--- config.mk ---
export PLATFORM = asap7
export DESIGN_NAME = cla_pipe_adder
export DESIGN_NICKNAME = d
export VERILOG_FILES = /design/src/rtl/cla_pkg.sv /design/src/rtl/cla_group.sv /design/src/rtl/cla_pipe_adder.sv
export SDC_FILE = /design/constraint.sdc
export NUM_CORES = 1
export LEC_CHECK = 0
export BUFFER_PORTS_ARGS = -buffer_cell BUFx2_ASAP7_75t_R
export CORE_UTILIZATION = 40
export CORNER = BC
export DETAILED_ROUTE_END_ITERATION = 10
export MAX_ROUTING_LAYER = M5
export PLACE_DENSITY_LB_ADDON = 0.25
export SLEW_MARGIN = 0
export SYNTH_ARGS = -nofsm -noshare
export SYNTH_HDL_FRONTEND = slang
export SYNTH_HIERARCHICAL = 1
export SYNTH_MINIMUM_KEEP_SIZE = 0
export SYNTH_SLANG_ARGS = --single-unit
--- constraint.sdc ---
# times in ps, capacitances in fF
create_clock -name clk -period 580 [get_ports clk]
set_input_delay 29 -clock clk [delete_from_list [all_inputs] [get_ports clk]]
set_output_delay 29 -clock clk [all_outputs]
set_load 2 [all_outputs]
--- src/rtl/cla_pkg.sv ---
// Shared definitions for the pipelined carry-lookahead adder: group G/P type,
// group-count helpers and the parameter legality check used at elaboration.
package cla_pkg;

    typedef struct packed {
        logic g;
        logic p;
    } gp_t;

    function automatic int NBLK_F(input int width, input int block);
        return width / block;
    endfunction

    function automatic int GPS_F(input int width, input int block, input int stages);
        return (width / block) / stages;
    endfunction

    function automatic bit cfg_ok(input int width, input int block, input int stages);
        if (block < 1 || stages < 1 || width < block) return 1'b0;
        if ((width % block) != 0) return 1'b0;
        return (NBLK_F(width, block) % stages) == 0;
    endfunction

endpackage

--- src/rtl/cla_group.sv ---
// One BLOCK-bit lookahead group: local sum from a given carry-in, plus the
// group generate/propagate pair consumed by the stage-level lookahead.
module cla_group
    import cla_pkg::*;
#(
    parameter int BLOCK = 4
) (
    input  logic [BLOCK-1:0] a,
    input  logic [BLOCK-1:0] b,
    input  logic             ci,
    output logic [BLOCK-1:0] sum,
    output gp_t              gp
);

    logic [BLOCK-1:0] g_bit;
    logic [BLOCK-1:0] p_bit;
    logic             grp_g;

    assign g_bit = a & b;
    assign p_bit = a ^ b;

    // G/P must not depend on ci, otherwise the stage lookahead forms a loop
    always_comb begin : group_gp
        grp_g = 1'b0;
        for (int i = 0; i < BLOCK; i++) begin
            grp_g = g_bit[i] | (p_bit[i] & grp_g);
        end
    end

    assign gp = '{g: grp_g, p: &p_bit};

    always_comb begin : group_sum
        logic c;
        c   = ci;
        sum = '0;
        for (int i = 0; i < BLOCK; i++) begin
            sum[i] = p_bit[i] ^ c;
            c      = g_bit[i] | (p_bit[i] & c);
        end
    end

endmodule

--- src/rtl/cla_pipe_adder.sv ---
// Pipelined carry-lookahead adder with valid/ready on both sides and a global stall.
// Define CLA_PIPE_APPROX_LSB_EN to replace the APPROX_BITS LSBs with a|b (cin ignored).
module cla_pipe_adder
    import cla_pkg::*;
#(
    parameter int WIDTH       = 16,
    parameter int BLOCK       = 4,
    parameter int STAGES      = 2,
    parameter int APPROX_BITS = 4
) (
    input  logic             clk,
    input  logic             rst,
    input  logic             in_valid,
    output logic             in_ready,
    input  logic [WIDTH-1:0] a,
    input  logic [WIDTH-1:0] b,
    input  logic             cin,
    output logic             out_valid,
    input  logic             out_ready,
    output logic [WIDTH-1:0] sum,
    output logic             cout
);

    localparam int NBLK = NBLK_F(WIDTH, BLOCK);
    localparam int GPS  = GPS_F(WIDTH, BLOCK, STAGES);
    localparam int SW   = GPS * BLOCK;

    if (!cfg_ok(WIDTH, BLOCK, STAGES) || NBLK < STAGES) begin : g_bad_cfg
        $error("cla_pipe_adder: WIDTH must be a multiple of BLOCK and WIDTH/BLOCK a multiple of STAGES");
    end
    if (APPROX_BITS < 0 || APPROX_BITS > WIDTH) begin : g_bad_approx
        $error("cla_pipe_adder: APPROX_BITS must lie in 0..WIDTH");
    end

    logic             adv;
    logic [WIDTH-1:0] a_op;
    logic [WIDTH-1:0] b_op;
    logic             cin_op;

`ifdef CLA_PIPE_APPROX_LSB_EN
    localparam logic [WIDTH:0]   AMASK_W = ((WIDTH + 1)'(1) << APPROX_BITS) - (WIDTH + 1)'(1);
    localparam logic [WIDTH-1:0] AMASK   = AMASK_W[WIDTH-1:0];

    // a|b on the low bits with b zeroed there: the adder reproduces a|b and never carries out of them
    assign a_op   = a | (b & AMASK);
    assign b_op   = b & ~AMASK;
    assign cin_op = cin & 1'b0;
`else
    assign a_op   = a;
    assign b_op   = b;
    assign cin_op = cin;
`endif

    for (genvar s = 0; s < STAGES; s++) begin : g_stage
        localparam int LO   = s * SW;
        localparam int SUMW = LO + SW;
        localparam int SRCW = WIDTH - LO;
        localparam int REMW = WIDTH - SUMW;

        logic [SRCW-1:0] src_a;
        logic [SRCW-1:0] src_b;
        logic            c_in;
        logic            v_in;
        logic [SW-1:0]   s_new;
        logic [SUMW-1:0] sum_cat;
        logic [GPS-1:0]  g_v;
        logic [GPS-1:0]  p_v;
        logic [GPS:0]    cv;
        logic [SUMW-1:0] sum_d;
        logic [SUMW-1:0] sum_q;
        logic            c_d;
        logic            c_q;
        logic            vld_d;
        logic            vld_q;

        if (s == 0) begin : g_src
            assign src_a   = a_op;
            assign src_b   = b_op;
            assign c_in    = cin_op;
            assign v_in    = in_valid;
            assign sum_cat = s_new;
        end else begin : g_src
            assign src_a   = g_stage[s-1].g_rem.rem_a_q;
            assign src_b   = g_stage[s-1].g_rem.rem_b_q;
            assign c_in    = g_stage[s-1].c_q;
            assign v_in    = g_stage[s-1].vld_q;
            assign sum_cat = {s_new, g_stage[s-1].sum_q};
        end

        for (genvar j = 0; j < GPS; j++) begin : g_grp
            gp_t gp;

            cla_group #(.BLOCK(BLOCK)) u_grp (
                .a   (src_a[j*BLOCK +: BLOCK]),
                .b   (src_b[j*BLOCK +: BLOCK]),
                .ci  (cv[j]),
                .sum (s_new[j*BLOCK +: BLOCK]),
                .gp  (gp)
            );

            assign g_v[j] = gp.g;
            assign p_v[j] = gp.p;
        end

        // Flat lookahead: carry j is c_in propagated through groups 0..j-1, or a generate from any group below j
        always_comb begin : lookahead
            logic term;
            term = 1'b0;
            cv   = '0;
            for (int j = 0; j <= GPS; j++) begin
                term = c_in;
                for (int m = 0; m < j; m++) term = term & p_v[m];
                cv[j] = term;
                for (int k = 0; k < j; k++) begin
                    term = g_v[k];
                    for (int m = k + 1; m < j; m++) term = term & p_v[m];
                    cv[j] = cv[j] | term;
                end
            end
        end

        always_comb begin : stage_next
            vld_d = vld_q;
            c_d   = c_q;
            sum_d = sum_q;
            if (adv) begin
                vld_d = v_in;
                c_d   = cv[GPS];
                sum_d = sum_cat;
            end
        end

        // ---- stage s register boundary ----
        always_ff @(posedge clk) begin : stage_regs
            if (rst) begin
                vld_q <= 1'b0;
                c_q   <= 1'b0;
                sum_q <= '0;
            end else begin
                vld_q <= vld_d;
                c_q   <= c_d;
                sum_q <= sum_d;
            end
        end

        if (REMW > 0) begin : g_rem
            logic [REMW-1:0] rem_a_d;
            logic [REMW-1:0] rem_a_q;
            logic [REMW-1:0] rem_b_d;
            logic [REMW-1:0] rem_b_q;

            always_comb begin : rem_next
                rem_a_d = rem_a_q;
                rem_b_d = rem_b_q;
                if (adv) begin
                    rem_a_d = src_a[SRCW-1:SW];
                    rem_b_d = src_b[SRCW-1:SW];
                end
            end

            // Pending operand bits carry no state of their own, so they skip reset
            always_ff @(posedge clk) begin : rem_regs
                rem_a_q <= rem_a_d;
                rem_b_q <= rem_b_d;
            end
        end
    end

    assign out_valid = g_stage[STAGES-1].vld_q;
    assign sum       = g_stage[STAGES-1].sum_q;
    assign cout      = g_stage[STAGES-1].c_q;
    assign adv       = !out_valid || out_ready;
    assign in_ready  = adv;

endmodule
==> run_results.csv, run 1 <==
group,metric,value,unit
worst_setup_path,cp-start-kind,"flop",
timing,max_clock_freq,3.469,GHz
timing,period_needed,288.3,ps
synth,prevailing_post_synth_register_cell,"DFFHQNx1_ASAP7_75t_R",
placement,gp_congestion,0.6117,
flow_run,timing.max_cap.violations,0,
drt,drt_drc_violations_left,0,
hold_path,hold_sp,"in_valid",
synth,synth.yosys.seq_area_share,38.31,%
cts,cts_sinks,44,
worst_setup_path,crit_path_cell_trace,"INVx1 > AO22x1 > AO22x1 > MAJx2 > AOI21x1 > INVx1 > FAx1 > INVx1 > FAx1 > FAx1 > XOR2x2 > OR2x2 > OA211x2",
worst_setup_path,worst_path_buf_inv,3,
timing,worstMarginPinSlew,130.8,ps
global_routing,global_route.usage.total,7.555,%
synth,synth_top_area_cell,"DFFHQNx1_ASAP7_75t_R",
final_layout,fin_nets,373,
cts,cts_made_buffers,5,
die,die_y,11.15,µm
power_and_ir_drop,cellPowerDensity,7114,nW/µm²
synth,yosys-top-cells-area,"DFFHQNx1_ASAP7_75t_R 38%, OA211x2_ASAP7_75t_R 8.7%, FAx1_ASAP7_75t_R 7.3%",
timing,setup_violations,0,
timing,postLayoutSetupSlackWorst,291.7,ps
final_layout,drive_above_1_share,49.85,%
drt,finalWirelength,546,µm
final_layout,fillers,459,
synth,yosys.cell_count.top_type,"INVx1_ASAP7_75t_R",
timing,max_transition_viols_final,0,
drt,wl_per_cell,1.396,µm
synth,synthesis.area_per_instance,0.1293,µm²
die,die_area,124.3,µm²
synth,synth-simple-area-share,12.93,%
power_and_ir_drop,leakagePower,0.02339,µW
worst_setup_path,rr_startpoint,"g_stage[0].g_rem.rem_a_q[0]",
synth,synth-compound-area-share,24.07,%
drt,drt_pass1_iterations,2,
die,floorplan.io_pins,56,
cts,clockBufferDepth,2,
worst_setup_path,critical_path_peak_fanout,5,
timing,rsz0062_at_grt,"false",
synth,synth.cell_area,33.49,µm²
timing,finalHoldViolations,0,
cts,tritoncts,"built",
cts,clock_latency,41,ps
cts,ctsRootBufferMaster,"BUFx2_ASAP7_75t_R",
cts,cts-htree-levels,2,
worst_setup_path,endpoint_type_of_the_worst_setup_path,"flop",
placement,buffer_ports.inserted,55,
synth,synth_common_cells,"51 x INVx1_ASAP7_75t_R, 44 x DFFHQNx1_ASAP7_75t_R, 25 x OA211x2_ASAP7_75t_R",
drt,postRouteAntennaNets,0,
worst_setup_path,crit_path_max_incr_delay,40,ps
synth,yosys.area_share.adder,8.881,%
die,initial_util,41.43,%
cts,clk_pin_slew_worst_paths,32,ps
worst_setup_path,startpoint,"g_stage[0].g_rem.rem_a_q[0]",
power_and_ir_drop,vdd.ir_drop.worst,2.147,mV
die,floorplan.core_area,80.83,µm²
synth,distinct_cell_type_count_after_synthesis,26,
worst_setup_path,worst_path_dominant_cell_family,"compound AO/OA/AOI/OAI gates",
synth,syn_nets,308,
global_routing,via_count_of_the_first_global_routing_pass,2301,
synth,combinational_family_with_the_most_area_after_synthesis,"compound AO/OA/AOI/OAI gates",
synth,post_synth_xor_area_fraction,3.831,%
timing,relSlewSlack,59.13,%
drt,avgViaCountPerCell,5.788,
drt,detailedRoute.firstIterationViolations,77,
drt,num_vias,2263,
worst_setup_path,worstPathRequired,615,ps
synth,synth.yosys.warnings,36,
synth,synth_top_area_share,38.31,%
timing,fin_setup_tns,0,ps
synth,synth_async_reset_ratio,0,%
placement,pre_cts_ws,290.0,ps
worst_setup_path,cp.arrival,324,ps
global_routing,grt_pass1_wl,957,µm
synth,syn_inst,259,
synth,ys_seq_elements,44,
placement,hpwlAfterDp,401.9,µm
cts,cts_setup_buffers,0,
global_routing,grt_max_degree,47,
hold_path,min-delay-path-class,"in2reg",
timing,finClkSkew,3.827,ps
worst_setup_path,cpMaxStageDelayCell,"DFFHQNx1_ASAP7_75t_R",
run_status,outcome,"completed",
timing,post-route-period-util,49.70,%
placement,dp_cells,366,
worst_setup_path,timing_worst_setup_path_type,"reg2reg",
global_routing,grt_overflow,0,
final_layout,flow.area_growth_from_synthesis,19.50,%
die,fp.dieW,11.15,µm
die,rows,33,
final_layout,num_antenna_cells,0,
final_layout,final_cell_count_no_fill,391,
-- area by class of cell --
| type | count | area (µm²) | area share (%) |
|---|---|---|---|
| clock buffer | 5 | 0.3645 | 0.9107 |
| timing repair buffer | 72 | 5.249 | 13.11 |
| sequential | 44 | 12.83 | 32.06 |
| inverter | 60 | 2.785 | 6.958 |
| multi-input combinational | 141 | 16.65 | 41.60 |
| clock inverter | 3 | 0.2187 | 0.5464 |
| tap | 66 | 1.925 | 4.809 |
-- sequential cells by signal (all words and copies together), names as in the netlist --
signal,flops
sum,16
g_stage.c_q,1
out_valid,1
g_stage.g_rem.rem_b_q,8
g_stage.vld_q,1
g_stage.sum_q,8
g_stage.g_rem.rem_a_q,8
cout,1
-- cell families after synthesis --
group,Yosys count
fa+ha+maj,16
buf+inv,74
xor+xnor,8
compound gates,69
flops,44
simple gates,48
-- power breakdown --
| group | switching [µW] | internal (µW) | leakage, µW |
|---|---|---|---|
| registers | 5.58 | 131 | 0.00691 |
| clock network | 40.1 | 14.8 | 0.000364 |
| logic | 41.8 | 51.4 | 0.0161 |
-- through the flow --
stage	utilization (%)	power (µW)	hold slack (ps)	area (µm²)
floorplan	-	214.0	23.73	33.49
global placement	47.26	231.7	37.53	38.20
detailed placement	47.26	232.2	37.84	38.20
CTS	49.51	286.7	5.156	40.02
global route	49.51	295.4	2.933	40.02
finish	49.51	284.7	5.420	40.02
-- routing by layer --
layer / GRT usage, % / routed length [µm]
M2: 12.03 / 225
M6: - / 0
M3: 11.97 / 261
M4: 1.764 / 26
M5: 2.476 / 33
M7: - / 0
-- path summary, 6_finish.rpt --
check	endpoint	slack (ps)	depth (start not counted)
hold reg to reg	out_valid	39	1
setup reg to reg	sum[15]	292	13
hold / removal	g_stage[0].vld_q	5	2
setup / recovery	sum[15]	292	13
-- repair_timing --
item,in CTS,in global routing
endpoints found under the hold margin,17,0
resized for setup,0,0
hold buffers,17,0
-- cells in the final DEF (no fill, tap or decap), types with 8 or more instances in the layout --
cell	count
AO21x1_ASAP7_75t_R	18
OA211x2_ASAP7_75t_R	25
DFFHQNx1_ASAP7_75t_R	44
OA22x2_ASAP7_75t_R	8
FAx1_ASAP7_75t_R	12
NAND2x1_ASAP7_75t_R	17
OR2x2_ASAP7_75t_R	8
INVx1_ASAP7_75t_R	51
XOR2x2_ASAP7_75t_R	8
BUFx2_ASAP7_75t_R	77
INVx2_ASAP7_75t_R	8
AND2x2_ASAP7_75t_R	16
AO22x1_ASAP7_75t_R	8
Power figures use the tool's default switching activity.
==> inputs of run 2 (changes only) <==
clock period = 272 ps   (was 580 ps; I/O delays follow)
==> run_results.csv, run 2 (synthesis results as in run 1) <==
group,metric,value,unit
run_status,outcome,"finished with violations",
run_status,failing_checks,"negative setup slack",
die,rows,33,
die,floorplan.core_area,80.83,µm²
worst_setup_path,worst_path_dominant_cell_family,"adder cells",
timing,finalHoldViolations,0,
placement,pre_cts_ws,-1.750,ps
drt,wl_m2,216,µm
worst_setup_path,endpoint_type_of_the_worst_setup_path,"flop",
final_layout,fin_nets,402,
timing,setup_violations,1,
worst_setup_path,timing_worst_setup_path_type,"reg2reg",
power_and_ir_drop,vdd.ir_drop.worst,3.495,mV
global_routing,grt_overflow,0,
timing,relSlewSlack,67.10,%
cts,clock_latency,40,ps
drt,drt_pass1_iterations,3,
timing,fin_setup_tns,-0.5045,ps
global_routing,global_route.usage.total,7.542,%
worst_setup_path,cp-start-kind,"flop",
placement,hpwlAfterDp,405.2,µm
placement,gp_congestion,0.5922,
cts,cts_sinks,44,
drt,m4WireLength,39,µm
timing,finClkSkew,4.207,ps
global_routing,grt_pass1_wl,964,µm
worst_setup_path,critical_path_peak_fanout,3,
timing,max_clock_freq,3.670,GHz
cts,clockBufferDepth,2,
global_routing,grt_max_degree,46,
timing,worstMarginPinSlew,105.3,ps
cts,ctsRootBufferMaster,"BUFx2_ASAP7_75t_R",
drt,avgViaCountPerCell,5.624,
final_layout,drive_above_1_share,55.93,%
die,die_area,124.3,µm²
power_and_ir_drop,cellPowerDensity,14680,nW/µm²
final_layout,fillers,440,
worst_setup_path,cpMaxStageDelayCell,"DFFHQNx1_ASAP7_75t_R",
cts,tritoncts,"built",
final_layout,final_common_cell,"BUFx2_ASAP7_75t_R",
global_routing,grt_busiest_layer,"M3",
worst_setup_path,cp.arrival,304,ps
worst_setup_path,crit_path_max_incr_delay,42,ps
timing,postLayoutSetupSlackWorst,-0.5045,ps
global_routing,global_routing_m2_resource_utilization,11.86,%
placement,buffer_ports.inserted,55,
drt,detailedRoute.firstIterationViolations,44,
power_and_ir_drop,leakagePower,0.02507,µW
drt,num_vias,2362,
cts,cts_setup_buffers,0,
drt,routed-wl-m3,268,µm
final_layout,flow.area_growth_from_synthesis,26.73,%
cts,clk_pin_slew_worst_paths,29,ps
timing,period_needed,272.5,ps
timing,max_transition_viols_final,0,
die,die_y,11.15,µm
drt,wl_per_cell,1.324,µm
final_layout,layout.cells.most_common_list,"97 x BUFx2_ASAP7_75t_R, 46 x INVx1_ASAP7_75t_R, 44 x DFFHQNx1_ASAP7_75t_R",
hold_path,min-delay-path-class,"in2reg",
drt,drt_drc_violations_left,0,
global_routing,use_m3,12.00,%
die,initial_util,41.43,%
drt,finalWirelength,556,µm
final_layout,largest_register_ffs,16,
worst_setup_path,worst_path_buf_inv,3,
flow_run,timing.max_cap.violations,0,
cts,cts_made_buffers,5,
global_routing,via_count_of_the_first_global_routing_pass,2391,
drt,postRouteAntennaNets,0,
die,floorplan.io_pins,56,
worst_setup_path,worstPathRequired,303,ps
final_layout,num_antenna_cells,0,
global_routing,m4_usage,1.960,%
worst_setup_path,crit_path_cell_trace,"INVx2 > OA22x2 > AO22x2 > MAJx2 > AOI21x1 > INVx1 > FAx1 > INVx1 > FAx1 > FAx1 > XOR2x2 > OR2x2 > OA211x2",
cts,cts-htree-levels,2,
timing,rsz0062_at_grt,"true",
final_layout,final_core_utilization,52.51,%
worst_setup_path,path_common_cell,"FAx1_ASAP7_75t_R",
die,fp.dieW,11.15,µm
timing,post-route-period-util,100.2,%
[run 2: cell count changes in the layout (fill, tap and decap cells not counted), sizes merged]
cell	change
BUF	+32
INV	-3
[run 2: metal layers]
| metal | up-vias | part of all wire [%] |
|---|---|---|
| M7 | - | 0 |
| M6 | 0 | 0 |
| M5 | 0 | 5.4 |
| M4 | 38 | 7.0 |
| M3 | 104 | 48 |
| M2 | 1223 | 39 |
| M1 | 997 | - |
[run 2: worst reg2reg max path: stages (launching register included)]
cell	delay, ps
DFFHQNx1_ASAP7_75t_R	42
INVx2_ASAP7_75t_R	9
OA22x2_ASAP7_75t_R	21
AO22x2_ASAP7_75t_R	19
MAJx2_ASAP7_75t_R	20
AOI21x1_ASAP7_75t_R	11
INVx1_ASAP7_75t_R	10
FAx1_ASAP7_75t_R	16
INVx1_ASAP7_75t_R	12
FAx1_ASAP7_75t_R	24
FAx1_ASAP7_75t_R	19
XOR2x2_ASAP7_75t_R	27
OR2x2_ASAP7_75t_R	13
OA211x2_ASAP7_75t_R	19
[run 2: timing repair]
action                                  CTS  global route
pin swaps                                 1             0
endpoints found under the setup margin    1             2
gates resized for setup                   1             1
endpoints found under the hold margin    19             0
cloned                                    0             0
hold buffers                             35             0
[run 2: worst paths after layout]
check                                    from        end  slack (ps)  cells after the start
setup / recovery  g_stage[0].g_rem.rem_b_q[2]    sum[15]        -0.5                     13
hold / removal                      out_ready       cout           3                      4
setup reg to reg  g_stage[0].g_rem.rem_b_q[2]    sum[15]        -0.5                     13
hold reg to reg              g_stage[0].vld_q  out_valid          38                      1
[run 2: report_power, final]
part | total [µW] | internal (µW) | switching, µW
sequential | 291 | 279 | 12.2
combinational | 212 | 120 | 92.0
clock | 119 | 43.1 | 76.3
[run 2: through the flow]
step           instances  total power (µW)  hold WS, ps  area (µm²)
2_1_floorplan        259             457.6        8.334       33.58
3_3_place_gp         377             502.2        26.16       39.23
3_5_place_dp         377             502.9        26.22       39.23
4_1_cts              420             627.6        2.053       42.43
5_1_grt              420             645.8       0.4986       42.44
6_report             420             623.2        3.393       42.44
[run 2: area by class of cell]
| cell class | instances | area (µm²) | share of cell area [%] |
|---|---|---|---|
| timing repair buffer | 101 | 7.523 | 17.73 |
| inverter | 60 | 2.858 | 6.733 |
| tap | 66 | 1.925 | 4.535 |
| clock buffer | 8 | 0.6269 | 1.477 |
| sequential | 44 | 12.83 | 30.23 |
| multi-input combinational | 141 | 16.68 | 39.30 |
